==> src/rtl/spi_tx_if.sv <==
//============================================================================
// Module      : spi_tx_if
// Description : Command-side handshake and SPI pin bundle for spi_tx.
//               master = command/config logic, slave = the transmitter.
// Revision    : 1.0 - initial release
//============================================================================
`default_nettype none
`timescale 1ns/1ps

interface spi_tx_if;
    logic        wrt;
    logic [15:0] tx_data;
    logic        len8_16;
    logic        edg;
    logic        SS_n;
    logic        SCLK;
    logic        MOSI;
    logic        busy;
    logic        done;

    // Command logic: issues frames, observes status and the serial lines
    modport master (
        output wrt, tx_data, len8_16, edg,
        input  SS_n, SCLK, MOSI, busy, done
    );

    // Transmitter: accepts frames, drives status and the serial lines
    modport slave (
        input  wrt, tx_data, len8_16, edg,
        output SS_n, SCLK, MOSI, busy, done
    );
endinterface

`default_nettype wire

==> src/rtl/spi_tx.sv <==
//============================================================================
// Module      : spi_tx
// Description : SPI master transmitter. Serializes one 8- or 16-bit word,
//               MSB first, onto SS_n/SCLK/MOSI. SCLK idles high; every bit
//               period starts with a falling edge and ends high. MOSI changes
//               on the edge the receiver does not sample.
// Revision    : 1.0 - initial release
//============================================================================
`default_nettype none
`timescale 1ns/1ps

module spi_tx #(
    parameter int SCLK_DIV = 32
) (
    input  logic     clk,
    input  logic     rst_n,
    spi_tx_if.slave  bus
);

    localparam int c_DIV_W = $clog2(SCLK_DIV);
    localparam int c_HALF  = SCLK_DIV / 2;

    localparam logic [c_DIV_W-1:0] c_HALF_V  = c_DIV_W'(c_HALF);
    localparam logic [c_DIV_W-1:0] c_HALF_M1 = c_DIV_W'(c_HALF - 1);
    localparam logic [c_DIV_W-1:0] c_DIV_M1  = c_DIV_W'(SCLK_DIV - 1);

    localparam logic [1:0] c_IDLE  = 2'd0;
    localparam logic [1:0] c_FRONT = 2'd1;
    localparam logic [1:0] c_SHIFT = 2'd2;
    localparam logic [1:0] c_BACK  = 2'd3;

    logic [1:0]         r_state;
    logic [1:0]         w_state_nxt;
    logic [c_DIV_W-1:0] r_div;
    logic [c_DIV_W-1:0] w_div_nxt;
    logic [4:0]         r_bit_cnt;
    logic [4:0]         w_bit_nxt;
    logic [15:0]        r_shift;
    logic [15:0]        w_shift_nxt;
    logic               r_len8;
    logic               w_len8_nxt;
    logic               r_edg;
    logic               w_edg_nxt;
    logic               r_ss_n;
    logic               r_sclk;
    logic               r_mosi;
    logic               r_busy;
    logic               r_done;
    logic               w_ss_n_nxt;
    logic               w_sclk_nxt;
    logic               w_mosi_nxt;
    logic               w_busy_nxt;
    logic               w_done_nxt;
    logic               w_last_bit;

    // r_bit_cnt counts completed bit periods; the last one is N-1
    assign w_last_bit = (r_bit_cnt == (r_len8 ? 5'd7 : 5'd15));

    // State register
    always_ff @(posedge clk or negedge rst_n) begin
        if (!rst_n) begin
            r_state <= c_IDLE;
        end else begin
            r_state <= w_state_nxt;
        end
    end

    // Next-state decode: each phase ends on its divider terminal count
    always_comb begin
        w_state_nxt = r_state;
        case (r_state)
            c_IDLE:  if (bus.wrt) w_state_nxt = c_FRONT;
            c_FRONT: if (r_div == c_HALF_M1) w_state_nxt = c_SHIFT;
            c_SHIFT: if ((r_div == c_DIV_M1) && w_last_bit) w_state_nxt = c_BACK;
            c_BACK:  if (r_div == c_HALF_M1) w_state_nxt = c_IDLE;
            default: w_state_nxt = c_IDLE;
        endcase
    end

    // Next values for the datapath and the registered outputs
    always_comb begin
        w_div_nxt   = '0;
        w_bit_nxt   = r_bit_cnt;
        w_shift_nxt = r_shift;
        w_len8_nxt  = r_len8;
        w_edg_nxt   = r_edg;

        case (r_state)
            c_IDLE: begin
                w_bit_nxt = 5'd0;
                if (bus.wrt) begin
                    w_len8_nxt  = bus.len8_16;
                    w_edg_nxt   = bus.edg;
                    w_shift_nxt = bus.len8_16 ? {bus.tx_data[7:0], 8'h00} : bus.tx_data;
                end
            end
            c_FRONT, c_BACK: begin
                w_div_nxt = (r_div == c_HALF_M1) ? '0 : r_div + 1'b1;
            end
            c_SHIFT: begin
                if (r_div == c_DIV_M1) begin
                    w_div_nxt = '0;
                    w_bit_nxt = r_bit_cnt + 5'd1;
                end else begin
                    w_div_nxt = r_div + 1'b1;
                end
            end
            default: w_div_nxt = '0;
        endcase

        // Shift decisions look at the upcoming divider value so that MOSI
        // moves in the same cycle as the non-sampling SCLK edge. With edg=1
        // the first bit is already on MOSI, so bit 1's falling edge is skipped.
        if (w_state_nxt == c_SHIFT) begin
            if (r_edg) begin
                if ((w_div_nxt == '0) && (w_bit_nxt != 5'd0)) begin
                    w_shift_nxt = {r_shift[14:0], 1'b0};
                end
            end else begin
                if (w_div_nxt == c_HALF_V) begin
                    w_shift_nxt = {r_shift[14:0], 1'b0};
                end
            end
        end

        w_ss_n_nxt = (w_state_nxt == c_IDLE);
        w_busy_nxt = (w_state_nxt != c_IDLE);
        w_done_nxt = (r_state == c_BACK) && (w_state_nxt == c_IDLE);
        w_sclk_nxt = !((w_state_nxt == c_SHIFT) && (w_div_nxt < c_HALF_V));
        w_mosi_nxt = w_ss_n_nxt ? 1'b0 : w_shift_nxt[15];
    end

    // Datapath and output registers; reset aborts any frame in flight
    always_ff @(posedge clk or negedge rst_n) begin
        if (!rst_n) begin
            r_div     <= '0;
            r_bit_cnt <= 5'd0;
            r_shift   <= 16'h0000;
            r_len8    <= 1'b0;
            r_edg     <= 1'b0;
            r_ss_n    <= 1'b1;
            r_sclk    <= 1'b1;
            r_mosi    <= 1'b0;
            r_busy    <= 1'b0;
            r_done    <= 1'b0;
        end else begin
            r_div     <= w_div_nxt;
            r_bit_cnt <= w_bit_nxt;
            r_shift   <= w_shift_nxt;
            r_len8    <= w_len8_nxt;
            r_edg     <= w_edg_nxt;
            r_ss_n    <= w_ss_n_nxt;
            r_sclk    <= w_sclk_nxt;
            r_mosi    <= w_mosi_nxt;
            r_busy    <= w_busy_nxt;
            r_done    <= w_done_nxt;
        end
    end

    assign bus.SS_n = r_ss_n;
    assign bus.SCLK = r_sclk;
    assign bus.MOSI = r_mosi;
    assign bus.busy = r_busy;
    assign bus.done = r_done;

endmodule

`default_nettype wire
==> src/flat_wrapper.sv <==
// flat-port wrapper written by rule: the top's interface ports become plain ports
module spi_tx_flat 
#(
    parameter int SCLK_DIV = 32
)
  (clk, rst_n, bus_wrt, bus_tx_data, bus_len8_16, bus_edg, bus_SS_n, bus_SCLK, bus_MOSI, bus_busy, bus_done);
  spi_tx_if bus_i ();
  input  logic clk;
  input  logic rst_n;
  input wire logic [$bits(bus_i.wrt)-1:0] bus_wrt;
  input wire logic [$bits(bus_i.tx_data)-1:0] bus_tx_data;
  input wire logic [$bits(bus_i.len8_16)-1:0] bus_len8_16;
  input wire logic [$bits(bus_i.edg)-1:0] bus_edg;
  output wire logic [$bits(bus_i.SS_n)-1:0] bus_SS_n;
  output wire logic [$bits(bus_i.SCLK)-1:0] bus_SCLK;
  output wire logic [$bits(bus_i.MOSI)-1:0] bus_MOSI;
  output wire logic [$bits(bus_i.busy)-1:0] bus_busy;
  output wire logic [$bits(bus_i.done)-1:0] bus_done;
  assign bus_i.wrt = bus_wrt;
  assign bus_i.tx_data = bus_tx_data;
  assign bus_i.len8_16 = bus_len8_16;
  assign bus_i.edg = bus_edg;
  assign bus_SS_n = bus_i.SS_n;
  assign bus_SCLK = bus_i.SCLK;
  assign bus_MOSI = bus_i.MOSI;
  assign bus_busy = bus_i.busy;
  assign bus_done = bus_i.done;
  spi_tx #(.SCLK_DIV(SCLK_DIV)) u_core (.clk(clk), .rst_n(rst_n), .bus(bus_i));
endmodule
==> config.mk <==
export PLATFORM = asap7
export DESIGN_NAME = spi_tx_flat
export DESIGN_NICKNAME = d
export VERILOG_FILES = /design/src/rtl/spi_tx_if.sv /design/src/rtl/spi_tx.sv /design/src/flat_wrapper.sv
export SDC_FILE = /design/constraint.sdc
export NUM_CORES = 1
export LEC_CHECK = 0
export BUFFER_PORTS_ARGS = -buffer_cell BUFx2_ASAP7_75t_R
export CORE_ASPECT_RATIO = 1.1
export CORE_UTILIZATION = 47
export CORNER = TC
export DETAILED_ROUTE_END_ITERATION = 12
export PLACE_DENSITY = 0.74
export SETUP_SLACK_MARGIN = 20.0
export SKIP_CTS_REPAIR_TIMING = 1
export SYNTH_ARGS = -nofsm -noshare
export SYNTH_HDL_FRONTEND = slang
export SYNTH_SLANG_ARGS = --single-unit
==> constraint.sdc <==
# times in ps, capacitances in fF
create_clock -name clk -period 830 [get_ports clk]
set_clock_uncertainty 20 [all_clocks]
set_input_delay 124.5 -clock clk [delete_from_list [all_inputs] [get_ports clk]]
set_output_delay 124.5 -clock clk [all_outputs]
set_load 1 [all_outputs]
# Yosys cells after proc, flatten, opt, wreduce, memory -nomap -nowiden
# Cells that the tools add are included.
[totals] out_inout_bits=5 input_bits=21 elab_cells=53 ff_bits=35
[classes] n_eq_ne=8 n_addsub=2 reduce_logical=12 n_mux=19 order_cmp=1
[ops] op="16-bit 2-to-1 mux" n=7
[ops] op="5-bit case mux with 2 select lines" n=2
[ops] op="5-bit 2-to-1 mux" n=3
[ops] op="5-bit by 1-bit adder with 5-bit output (second input constant)" n=2
[ops] op="5-bit == test (second input constant)" n=2
[ops] op="2-bit 2-to-1 mux" n=4
[ops] op="2-bit case mux with 4 select lines" n=1
[ops] op="2-bit == test (second input constant)" n=3
[ops] op="5-bit by 4-bit == test with 1-bit output (second input constant)" n=1
[ops] op="5-bit == test" n=1
[ops] op="5-bit logical NOT" n=1
[ops] op="5-bit < comparator (second input constant)" n=1
[ops] op="5-bit nonzero test" n=1
[ops] op="1-bit logical AND" n=4
[ops] op="2-bit logical NOT" n=2
[ops] op="4-bit 2-to-1 mux" n=1
[ops] op="2-bit by 1-bit == test with 1-bit output (second input constant)" n=1
[ops] op="2-bit AND reduction" n=1
[ops] op="2-bit nonzero test" n=1
[ops] op="2-bit OR reduction" n=1
[ops] op="1-bit logical NOT" n=1
[ops] op="1-bit 2-to-1 mux" n=1

# Logic depth before layout (Yosys ltp)
# Gate-level depths: netlist of run 1.
[depth] depth_word=9 depth_mapped=9 depth_no_buf=7

# Worst setup path before layout of run 1
# Ideal clock, no wire load.
[synth_path] path_kind="register -> register" start="register u_core.r_div[0]" end="register u_core.r_shift[11]" slack_ps=439.8 required_time_ps=791.1 period_less_slack_ps=390.2 stages_incl_launch_ff=10 arrival_ps=351.3 path_buffers=2 cell_sequence="DFFASRHQNx1 OR4x1 BUFx6f OR5x1 XNOR2x1 OA21x2 AO21x2 NAND3x2 BUFx6f AO22x2"
[synth_between] elab_chain_cells=8
[synth_lines] element="start, declared" line_no="spi_tx.sv:34" rtl="logic [c_DIV_W-1:0] r_div;"
[synth_lines] element="start signal, assigned" line_no="spi_tx.sv:147" rtl="r_div <= w_div_nxt;"
[synth_lines] element="5-bit by 1-bit adder with 5-bit output (tied with other cells)" line_no="spi_tx.sv:98, spi_tx.sv:105"
[synth_lines] element="5-bit 2-to-1 mux, on equally long branches" line_no="spi_tx.sv:101, spi_tx.sv:98"
[synth_lines] element="5-bit case mux with 2 select lines" line_no="spi_tx.sv:88" rtl="case (r_state)"
[synth_lines] element="5-bit logical NOT or 5-bit nonzero test (tied branches)" line_no="spi_tx.sv:116" rtl="if ((w_div_nxt == '0) && (w_bit_nxt != 5'd0)) begin"
[synth_lines] element="1-bit logical AND" line_no="spi_tx.sv:116"
[synth_lines] element="16-bit 2-to-1 mux" line_no="spi_tx.sv:116"
[synth_lines] element="16-bit 2-to-1 mux" line_no="spi_tx.sv:115" rtl="if (r_edg) begin"
[synth_lines] element="16-bit 2-to-1 mux *" line_no="spi_tx.sv:114" rtl="if (w_state_nxt == c_SHIFT) begin"
[synth_lines] element="end signal, assigned" line_no="spi_tx.sv:149" rtl="r_shift <= w_shift_nxt;"
[synth_lines] element="end, declared" line_no="spi_tx.sv:38" rtl="logic [15:0] r_shift;"
# Mark *: on every way between the ends. The rest lies on a longest branch, timed or not.
# A chain may end at the register's enable or synchronous reset.

# Worst setup path after layout of run 1
[layout_path] start="register u_core.r_div[0]" end="register u_core.r_shift[0]"
[layout_between] elab_chain_cells=8
[layout_lines] element="5-bit by 1-bit adder with 5-bit output (tied with other cells)" line_no="spi_tx.sv:98, spi_tx.sv:105"
[layout_lines] element="5-bit 2-to-1 mux, on equally long branches" line_no="spi_tx.sv:101, spi_tx.sv:98"
[layout_lines] element="5-bit case mux with 2 select lines" line_no="spi_tx.sv:88"
[layout_lines] element="5-bit logical NOT or 5-bit nonzero test (tied branches)" line_no="spi_tx.sv:116"
[layout_lines] element="1-bit logical AND" line_no="spi_tx.sv:116"
[layout_lines] element="16-bit 2-to-1 mux" line_no="spi_tx.sv:116"
[layout_lines] element="16-bit 2-to-1 mux" line_no="spi_tx.sv:115"
[layout_lines] element="16-bit 2-to-1 mux *" line_no="spi_tx.sv:114"
[layout_lines] element="via u_core.w_shift_nxt[0]" line_no="spi_tx.sv:39" rtl="logic [15:0] w_shift_nxt;"
# Mark *: on every way through the listed nets, which the timed path passes. The rest lies on a longest branch.

==> qor.csv, run 1 <==
metric,value,unit
Power Density,2100,nW/um^2
maximum operating frequency,2.08,GHz
Final setup violation count,0,
combined area of the multi-input logic cells,14.3,um^2
total of flip-flops plus latches after synthesis,35,
Power Total,0.0724,mW
Hold Fails Final Rpt,0,
Yosys cell types,33,
LEAKAGE,28.6,nW
number of sinks driven by the clock tree,35,
final non-filler cell area,34.5,um^2
status,"finished, final reports clean",
proportion of synthesized chip area in sequential cells,0.442,
M3 WL post-DR,252,um
Slew Limit Headroom,0.377,
total number of vias,2023,
TritonCTS clock tree,done,
FF+latch area,13.3,um^2
wire length per cell after detailed routing,1.62,um
top cell type's share of synthesized area,0.442,
effective utilization at floorplan,0.490,
dominant cell type by area after synthesis,DFFASRHQNx1_ASAP7_75t_R,
"CTS clk-pin slew, worst paths",31,ps
final total negative setup slack,0,ps
detailed-routed wire length on M4,54,um
synthesized area divided by synthesized cell count,0.147,um^2
global-route wire length before repair,877,um
dpl hpwl,378,um
Hold WS,52.7,ps
most used cells in the layout excluding fill and tap cells,"35 x DFFASRHQNx1_ASAP7_75t_R, 35 x TIEHIx1_ASAP7_75t_R, 30 x BUFx2_ASAP7_75t_R",
type of origin of the critical path,register,
remaining global-route overflow,0,
final WL,512,um
RD Place Congestion,0.522,
shortest clock period the worst path allows after layout,481,ps
number of cells after detailed placement,310,
drt first-iter violations,37,
total iterations of the first detailed-routing run,3,
clock buffers created by TritonCTS,5,
sequence of cells on the critical path,OR4x1 > OR5x1 > AO21x1 > NAND2x1 > AO31x2 > AO32x1,
Residual DRC,0,
worst path required time,844,ps
Placement Setup Slack,350,ps
average vias per placed instance,6.38,
antenna diode instance count,0,
Slew @ Worst Pin,199,ps
total cell area at the placement stage,33.8,um^2
unrepaired setup endpoints after global routing,no,
area of the core region,61.2,um^2
number of buffers added on ports,25,
total count of max-transition violations in the final report,0,
Worst Setup Path Type,register to register,
DIE AREA,99.9,um^2
top fanout value on the critical path,16,
fin util,0.564,
setup slack after layout,349,ps
Syn-to-layout area delta,15.0,%
max capacitance violation total,0,
clk buf depth,2,
final layout net count,278,
Max VDD drop,0.634,mV
number of nets with antenna violations after detailed routing,0,
overall global routing resource usage,0.0684,
vias in the first global route,1948,
ratio of cells with drive above 1 in the final layout,0.288,
die width,9.62,um
slowest cell delay on critical path,84,ps
clock root buffer,BUFx2_ASAP7_75t_R,
maximum level of the CTS H-tree,2,
Die Span Y,10.4,um
worst-skew pair later-pin latency,51,ps
period utilisation layout,0.579,
worst-path cell with the longest stage delay,DFFASRHQNx1_ASAP7_75t_R,
Setup crit end kind,register,
synthesized netlist cell count,204,
Ports,26,
path type of the worst min-delay path,register to register,
Critical path buffers and inverters,0,
family with the most delay on the worst path,simple AND/OR/NAND/NOR gates,
cell types occupying the most area after synthesis,"DFFASRHQNx1_ASAP7_75t_R 44%, AOI21x1_ASAP7_75t_R 3.9%, NOR2x1_ASAP7_75t_R 3.8%",
length of routed wiring on M2,186,um
total number of yosys warnings,1,
std cell rows,30,
maximum number of pins on one net before global-route repair,36,
Post-Layout Cell Count,317,
share of synthesized registers carrying an async set or reset,1.00,
Main synth FF type,DFFASRHQNx1_ASAP7_75t_R,
fillers,342,
mapped cell area,30.0,um^2
data arrival at the endpoint of the critical path,494,ps
[worst paths after layout]
check,startpoint,end,slack [ps],cells past startpoint
setup / recovery,u_core.r_div[0]$_DFF_PN0_,u_core.r_shift[0]$_DFF_PN0_,349,6
max in group asynchronous,rst_n,u_core.bus.SS_n$_DFF_PN1_,641,1
hold reg to reg,u_core.r_div[3]$_DFF_PN0_,u_core.r_div[3]$_DFF_PN0_,53,2
setup reg to reg,u_core.r_div[0]$_DFF_PN0_,u_core.r_shift[0]$_DFF_PN0_,349,6
min in group asynchronous,rst_n,u_core.r_bit_cnt[3]$_DFF_PN0_,76,1
hold / removal,u_core.r_div[3]$_DFF_PN0_,u_core.r_div[3]$_DFF_PN0_,53,2
[Yosys cell counts, drive strengths merged, types with 4 or more instances]
cell type,instances
AND2,9
AND3,10
AO21,5
AO22,8
AOI21,10
AOI22,7
BUF,13
DFFASRHQN,35
INV,25
NAND2,12
NOR2,13
OA21,8
OA211,9
OR3,12
OR4,4
OR5,6
[state kept, by name, summed over array words and instances (netlist names)]
name,flops
u_core.r_bit_cnt,5
u_core.r_edg,1
u_core.bus.done,1
u_core.r_state,2
u_core.bus.SCLK,1
u_core.r_div,5
u_core.bus.MOSI,1
u_core.bus.busy,1
u_core.bus.SS_n,1
u_core.r_len8,1
u_core.r_shift,16
[layout make-up]
| cell class | count | area share |
|---|---|---|
| clock buffers | 7 | 0.0215 |
| multi-input cells | 130 | 0.415 |
| well taps | 60 | 0.0507 |
| tie cells | 35 | 0.0443 |
| inverters | 25 | 0.0317 |
| flip-flops and latches | 35 | 0.384 |
| repair buffers | 25 | 0.0528 |
[worst min-delay path, stage by stage (launching register included)]
cell	delay, ps
DFFASRHQNx1_ASAP7_75t_R	65
NAND2x1_ASAP7_75t_R	11
AND3x1_ASAP7_75t_R	16
[where the power goes]
part / total, mW / internal (mW) / switching, mW / leakage (nW)
sequential: 0.0362 / 0.0362 / 0 / 6.35
clock: 0.0310 / 0.0152 / 0.0158 / 0.887
combinational: 0.00527 / 0.00156 / 0.00369 / 21.3
[logic make-up (layout without fill, tap and decap cells)]
group                  after synthesis  in the layout  share of synthesized area
flip-flops                          35             35                      0.442
XOR/XNOR                             5              5                     0.0272
AND/OR/NAND/NOR                     70             70                      0.220
other                                1             35                    0.00146
AO/OA/AOI/OAI                       55             55                      0.230
buffers and inverters               38             57                     0.0797
[routing by layer]
metal,vias up,global-route usage,part of all wire
M1,779,-,-
M2,1092,0.153,0.36
M3,135,0.134,0.49
M4,17,0.0249,0.11
M5,0,0.0227,0.037
M6,0,0,0
M7,-,0,0
(Power assumes the default switching activity.)
==> inputs of run 2 (changes only) <==
Settings changed: ABC_AREA set to 1, PLACE_DENSITY 0.74 to 0.73.
Clock period 830 ps to 490 ps, I/O delays scaled along.
==> run 2 against run 1 <==
Utilization shrank 0.23 points. Hold slack worse by 32 ps. Sequential share of layout area shrank 6.7 points. Die area rose by 17%. Total power rose by 62%. Count of clock-buffer cells in the layout is the same. Final cell count increased by 30%. Flip-flop and latch count is the same. Critical path depth is 6 higher. Clock power grew 82%. Largest power group is now the clock network. Global-route usage down 0.33 points. Largest cell class unchanged.
==> qor.csv, run 2 <==
metric,value,unit
status,"finished, final reports clean",
proportion of synthesized chip area in sequential cells,0.363,
number of flip-flops in the largest register,16,
global-route wire length before repair,988,um
Hold Fails Final Rpt,0,
mapped cell area,36.6,um^2
Slew @ Worst Pin,157,ps
portion of total power attributed to sequential cells,0.435,
critical path endpoint,u_core.r_shift[10]$_DFF_PN0_,
Slew Limit Headroom,0.510,
wire length per cell after detailed routing,1.39,um
Die Span Y,11.3,um
data arrival at the endpoint of the critical path,444,ps
dpl hpwl,450,um
RD Place Congestion,0.540,
worst-skew pair later-pin latency,54,ps
Yosys cell types,25,
shortest clock period the worst path allows after layout,428,ps
P_sw,0.0367,mW
Power Density,2810,nW/um^2
depth of the most critical reg-to-reg path,12,
fraction of power consumed by the clock network,0.480,
unrepaired setup endpoints after global routing,no,
ratio of cells with drive above 1 in the final layout,0.194,
"CTS clk-pin slew, worst paths",37,ps
synthesized area divided by synthesized cell count,0.128,um^2
Final setup violation count,0,
top fanout value on the critical path,11,
Syn-to-layout area delta,14.5,%
fin util,0.561,
share of synthesized registers carrying an async set or reset,1.00,
final non-filler cell area,41.9,um^2
most numerous cell in the Yosys netlist,NAND2x1_ASAP7_75t_R,
Combinational Power Share,0.085,
average vias per placed instance,5.69,
period utilisation layout,0.874,
total number of vias,2340,
Ports,26,
Max VDD drop,0.903,mV
path type of the worst min-delay path,input port to asynchronous set/reset pin,
maximum operating frequency,2.34,GHz
drt first-iter violations,44,
DIE AREA,117,um^2
LEAKAGE,35.3,nW
most frequent cells after synthesis,"61 x NAND2x1_ASAP7_75t_R, 51 x INVx1_ASAP7_75t_R, 35 x DFFASRHQNx1_ASAP7_75t_R, 25 x OAI21x1_ASAP7_75t_R, 18 x NAND3x1_ASAP7_75t_R",
cell types occupying the most area after synthesis,"DFFASRHQNx1_ASAP7_75t_R 36%, NAND2x1_ASAP7_75t_R 15%, OAI21x1_ASAP7_75t_R 8.0%",
synthesized netlist cell count,286,
switching share of total power,0.312,
Critical Path Start,u_core.r_state[0]$_DFF_PN0_,
start of the worst register-to-register path,u_core.r_state[0]$_DFF_PN0_,
number of buffers added on ports,25,
max capacitance violation total,0,
final layout net count,365,
clock buffers created by TritonCTS,5,
total cell area at the placement stage,41.1,um^2
"commonest non-fill, non-tap cell in the layout",NAND2x1_ASAP7_75t_R,
total count of max-transition violations in the final report,0,
combined area of the multi-input logic cells,19.7,um^2
Setup crit end kind,register,
Placement Setup Slack,68.9,ps
clock root buffer,BUFx2_ASAP7_75t_R,
total number of yosys warnings,1,
total iterations of the first detailed-routing run,4,
final total negative setup slack,0,ps
setup slack after layout,61.8,ps
maximum number of pins on one net before global-route repair,36,
Internal,0.0809,mW
number of nets with antenna violations after detailed routing,0,
final WL,572,um
fillers,424,
FF+latch area,13.3,um^2
worst path required time,506,ps
TritonCTS clock tree,done,
total of flip-flops plus latches after synthesis,35,
std cell rows,33,
antenna diode instance count,0,
Power Total,0.118,mW
effective utilization at floorplan,0.491,
Worst Setup Path Type,register to register,
type of origin of the critical path,register,
top cell type's share of synthesized area,0.363,
most used cells in the layout excluding fill and tap cells,"61 x NAND2x1_ASAP7_75t_R, 51 x INVx1_ASAP7_75t_R, 35 x DFFASRHQNx1_ASAP7_75t_R, 35 x TIEHIx1_ASAP7_75t_R, 30 x BUFx2_ASAP7_75t_R",
overall global routing resource usage,0.0650,
remaining global-route overflow,0,
largest register by flop count,u_core.r_shift,
Residual DRC,0,
Main synth FF type,DFFASRHQNx1_ASAP7_75t_R,
Register-to-Register Setup Slack,62,ps
vias in the first global route,2229,
clk buf depth,2,
die width,10.4,um
area of the core region,74.6,um^2
dominant cell type by area after synthesis,DFFASRHQNx1_ASAP7_75t_R,
maximum level of the CTS H-tree,2,
number of sinks driven by the clock tree,35,
registers with the highest flip-flop counts,"u_core.r_shift (16), u_core.r_bit_cnt (5), u_core.r_div (5)",
Critical R2R Capture,u_core.r_shift[10]$_DFF_PN0_,
[run 2: changes by cell type in the layout (fill, tap and decap cells not counted), moves of 4 or more]
| cell | previous run | this run |
|---|---|---|
| AND3x1_ASAP7_75t_R | 10 | 3 |
| AO21x1_ASAP7_75t_R | 3 | 13 |
| AO22x2_ASAP7_75t_R | 6 | 0 |
| AOI22x1_ASAP7_75t_R | 7 | 0 |
| INVx1_ASAP7_75t_R | 25 | 51 |
| NAND2x1_ASAP7_75t_R | 12 | 61 |
| NAND2x2_ASAP7_75t_R | 0 | 11 |
| NAND3x1_ASAP7_75t_R | 0 | 18 |
| OA211x2_ASAP7_75t_R | 9 | 1 |
| OA21x2_ASAP7_75t_R | 8 | 4 |
| OAI21x1_ASAP7_75t_R | 3 | 25 |
| OR5x1_ASAP7_75t_R | 6 | 0 |
[run 2: how the worst min path moves through the flow]
stage | start | end | slack, ps | depth (start not counted)
floorplan | rst_n | u_core.bus.SCLK$_DFF_PN1_ | 27 | 0
global placement | u_core.r_shift[7]$_DFF_PN0_ | u_core.r_shift[8]$_DFF_PN0_ | 54 | 3
detailed placement | u_core.r_shift[7]$_DFF_PN0_ | u_core.r_shift[8]$_DFF_PN0_ | 54 | 3
CTS | rst_n | u_core.r_div[0]$_DFF_PN0_ | 24 | 1
global route | rst_n | u_core.r_div[0]$_DFF_PN0_ | 23 | 1
finish | rst_n | u_core.r_div[0]$_DFF_PN0_ | 20 | 1
[run 2: routing by layer]
layer | up-vias | share of wire | GRT usage | wire, um
M7 | - | 0 | 0 | 0
M6 | 0 | 0 | 0 | 0
M5 | 0 | 0.021 | 0.0196 | 12
M4 | 15 | 0.070 | 0.0229 | 40
M3 | 82 | 0.51 | 0.134 | 293
M2 | 1283 | 0.39 | 0.141 | 225
M1 | 960 | - | - | -
[run 2: final cells by class]
| cell class | count | area share |
|---|---|---|
| clock buffer | 7 | 0.0178 |
| clock inverter | 1 | 0.00174 |
| inverter | 53 | 0.0561 |
| multi-input combinational | 185 | 0.470 |
| sequential | 35 | 0.317 |
| tap | 66 | 0.0460 |
| tie | 35 | 0.0366 |
| timing repair buffer | 29 | 0.0547 |
[run 2: power groups by stage]
| stage | combinational, mW | clock (mW) | sequential [mW] |
|---|---|---|---|
| 3_3_place_gp | 0.00987 | 0 | 0.0531 |
| 4_1_cts | 0.00993 | 0.0567 | 0.0512 |
| 6_report | 0.00996 | 0.0565 | 0.0512 |
| 5_1_grt | 0.0107 | 0.0593 | 0.0512 |
| 2_1_floorplan | 0.00496 | 0 | 0.0531 |
| 3_5_place_dp | 0.00993 | 0 | 0.0531 |
[run 2: metrics by stage]
step                hold slack, ps  std cells
finish                        20.3        411
global route                  23.5        411
CTS                           23.6        411
detailed placement            54.0        403
global placement              54.1        403
floorplan                     26.8        320
[run 2: logic make-up (layout without fill, tap and decap cells)]
family,after synthesis,count (layout),share of synthesized area
AOI/OAI and AO/OA,55,55,0.163
xor gates and xnor gates,2,2,0.00877
buffers and inverters,65,90,0.0976
DFF,35,35,0.363
other,1,35,0.00120
and+or+nand+nor,128,128,0.366
[run 2: worst max-delay path, cell delays in order, from the launching register on]
cell and delay (ps):
DFFASRHQNx1_ASAP7_75t_R 98, NAND2x1_ASAP7_75t_R 43, INVx1_ASAP7_75t_R 31, NAND3x1_ASAP7_75t_R 29, OAI21x1_ASAP7_75t_R 19, NOR2x1_ASAP7_75t_R 23, NAND2x1_ASAP7_75t_R 13, OAI21x1_ASAP7_75t_R 14
AOI21x1_ASAP7_75t_R 31, BUFx6f_ASAP7_75t_R 40, NAND2x1_ASAP7_75t_R 19, NAND2x1_ASAP7_75t_R 12, NAND2x1_ASAP7_75t_R 11
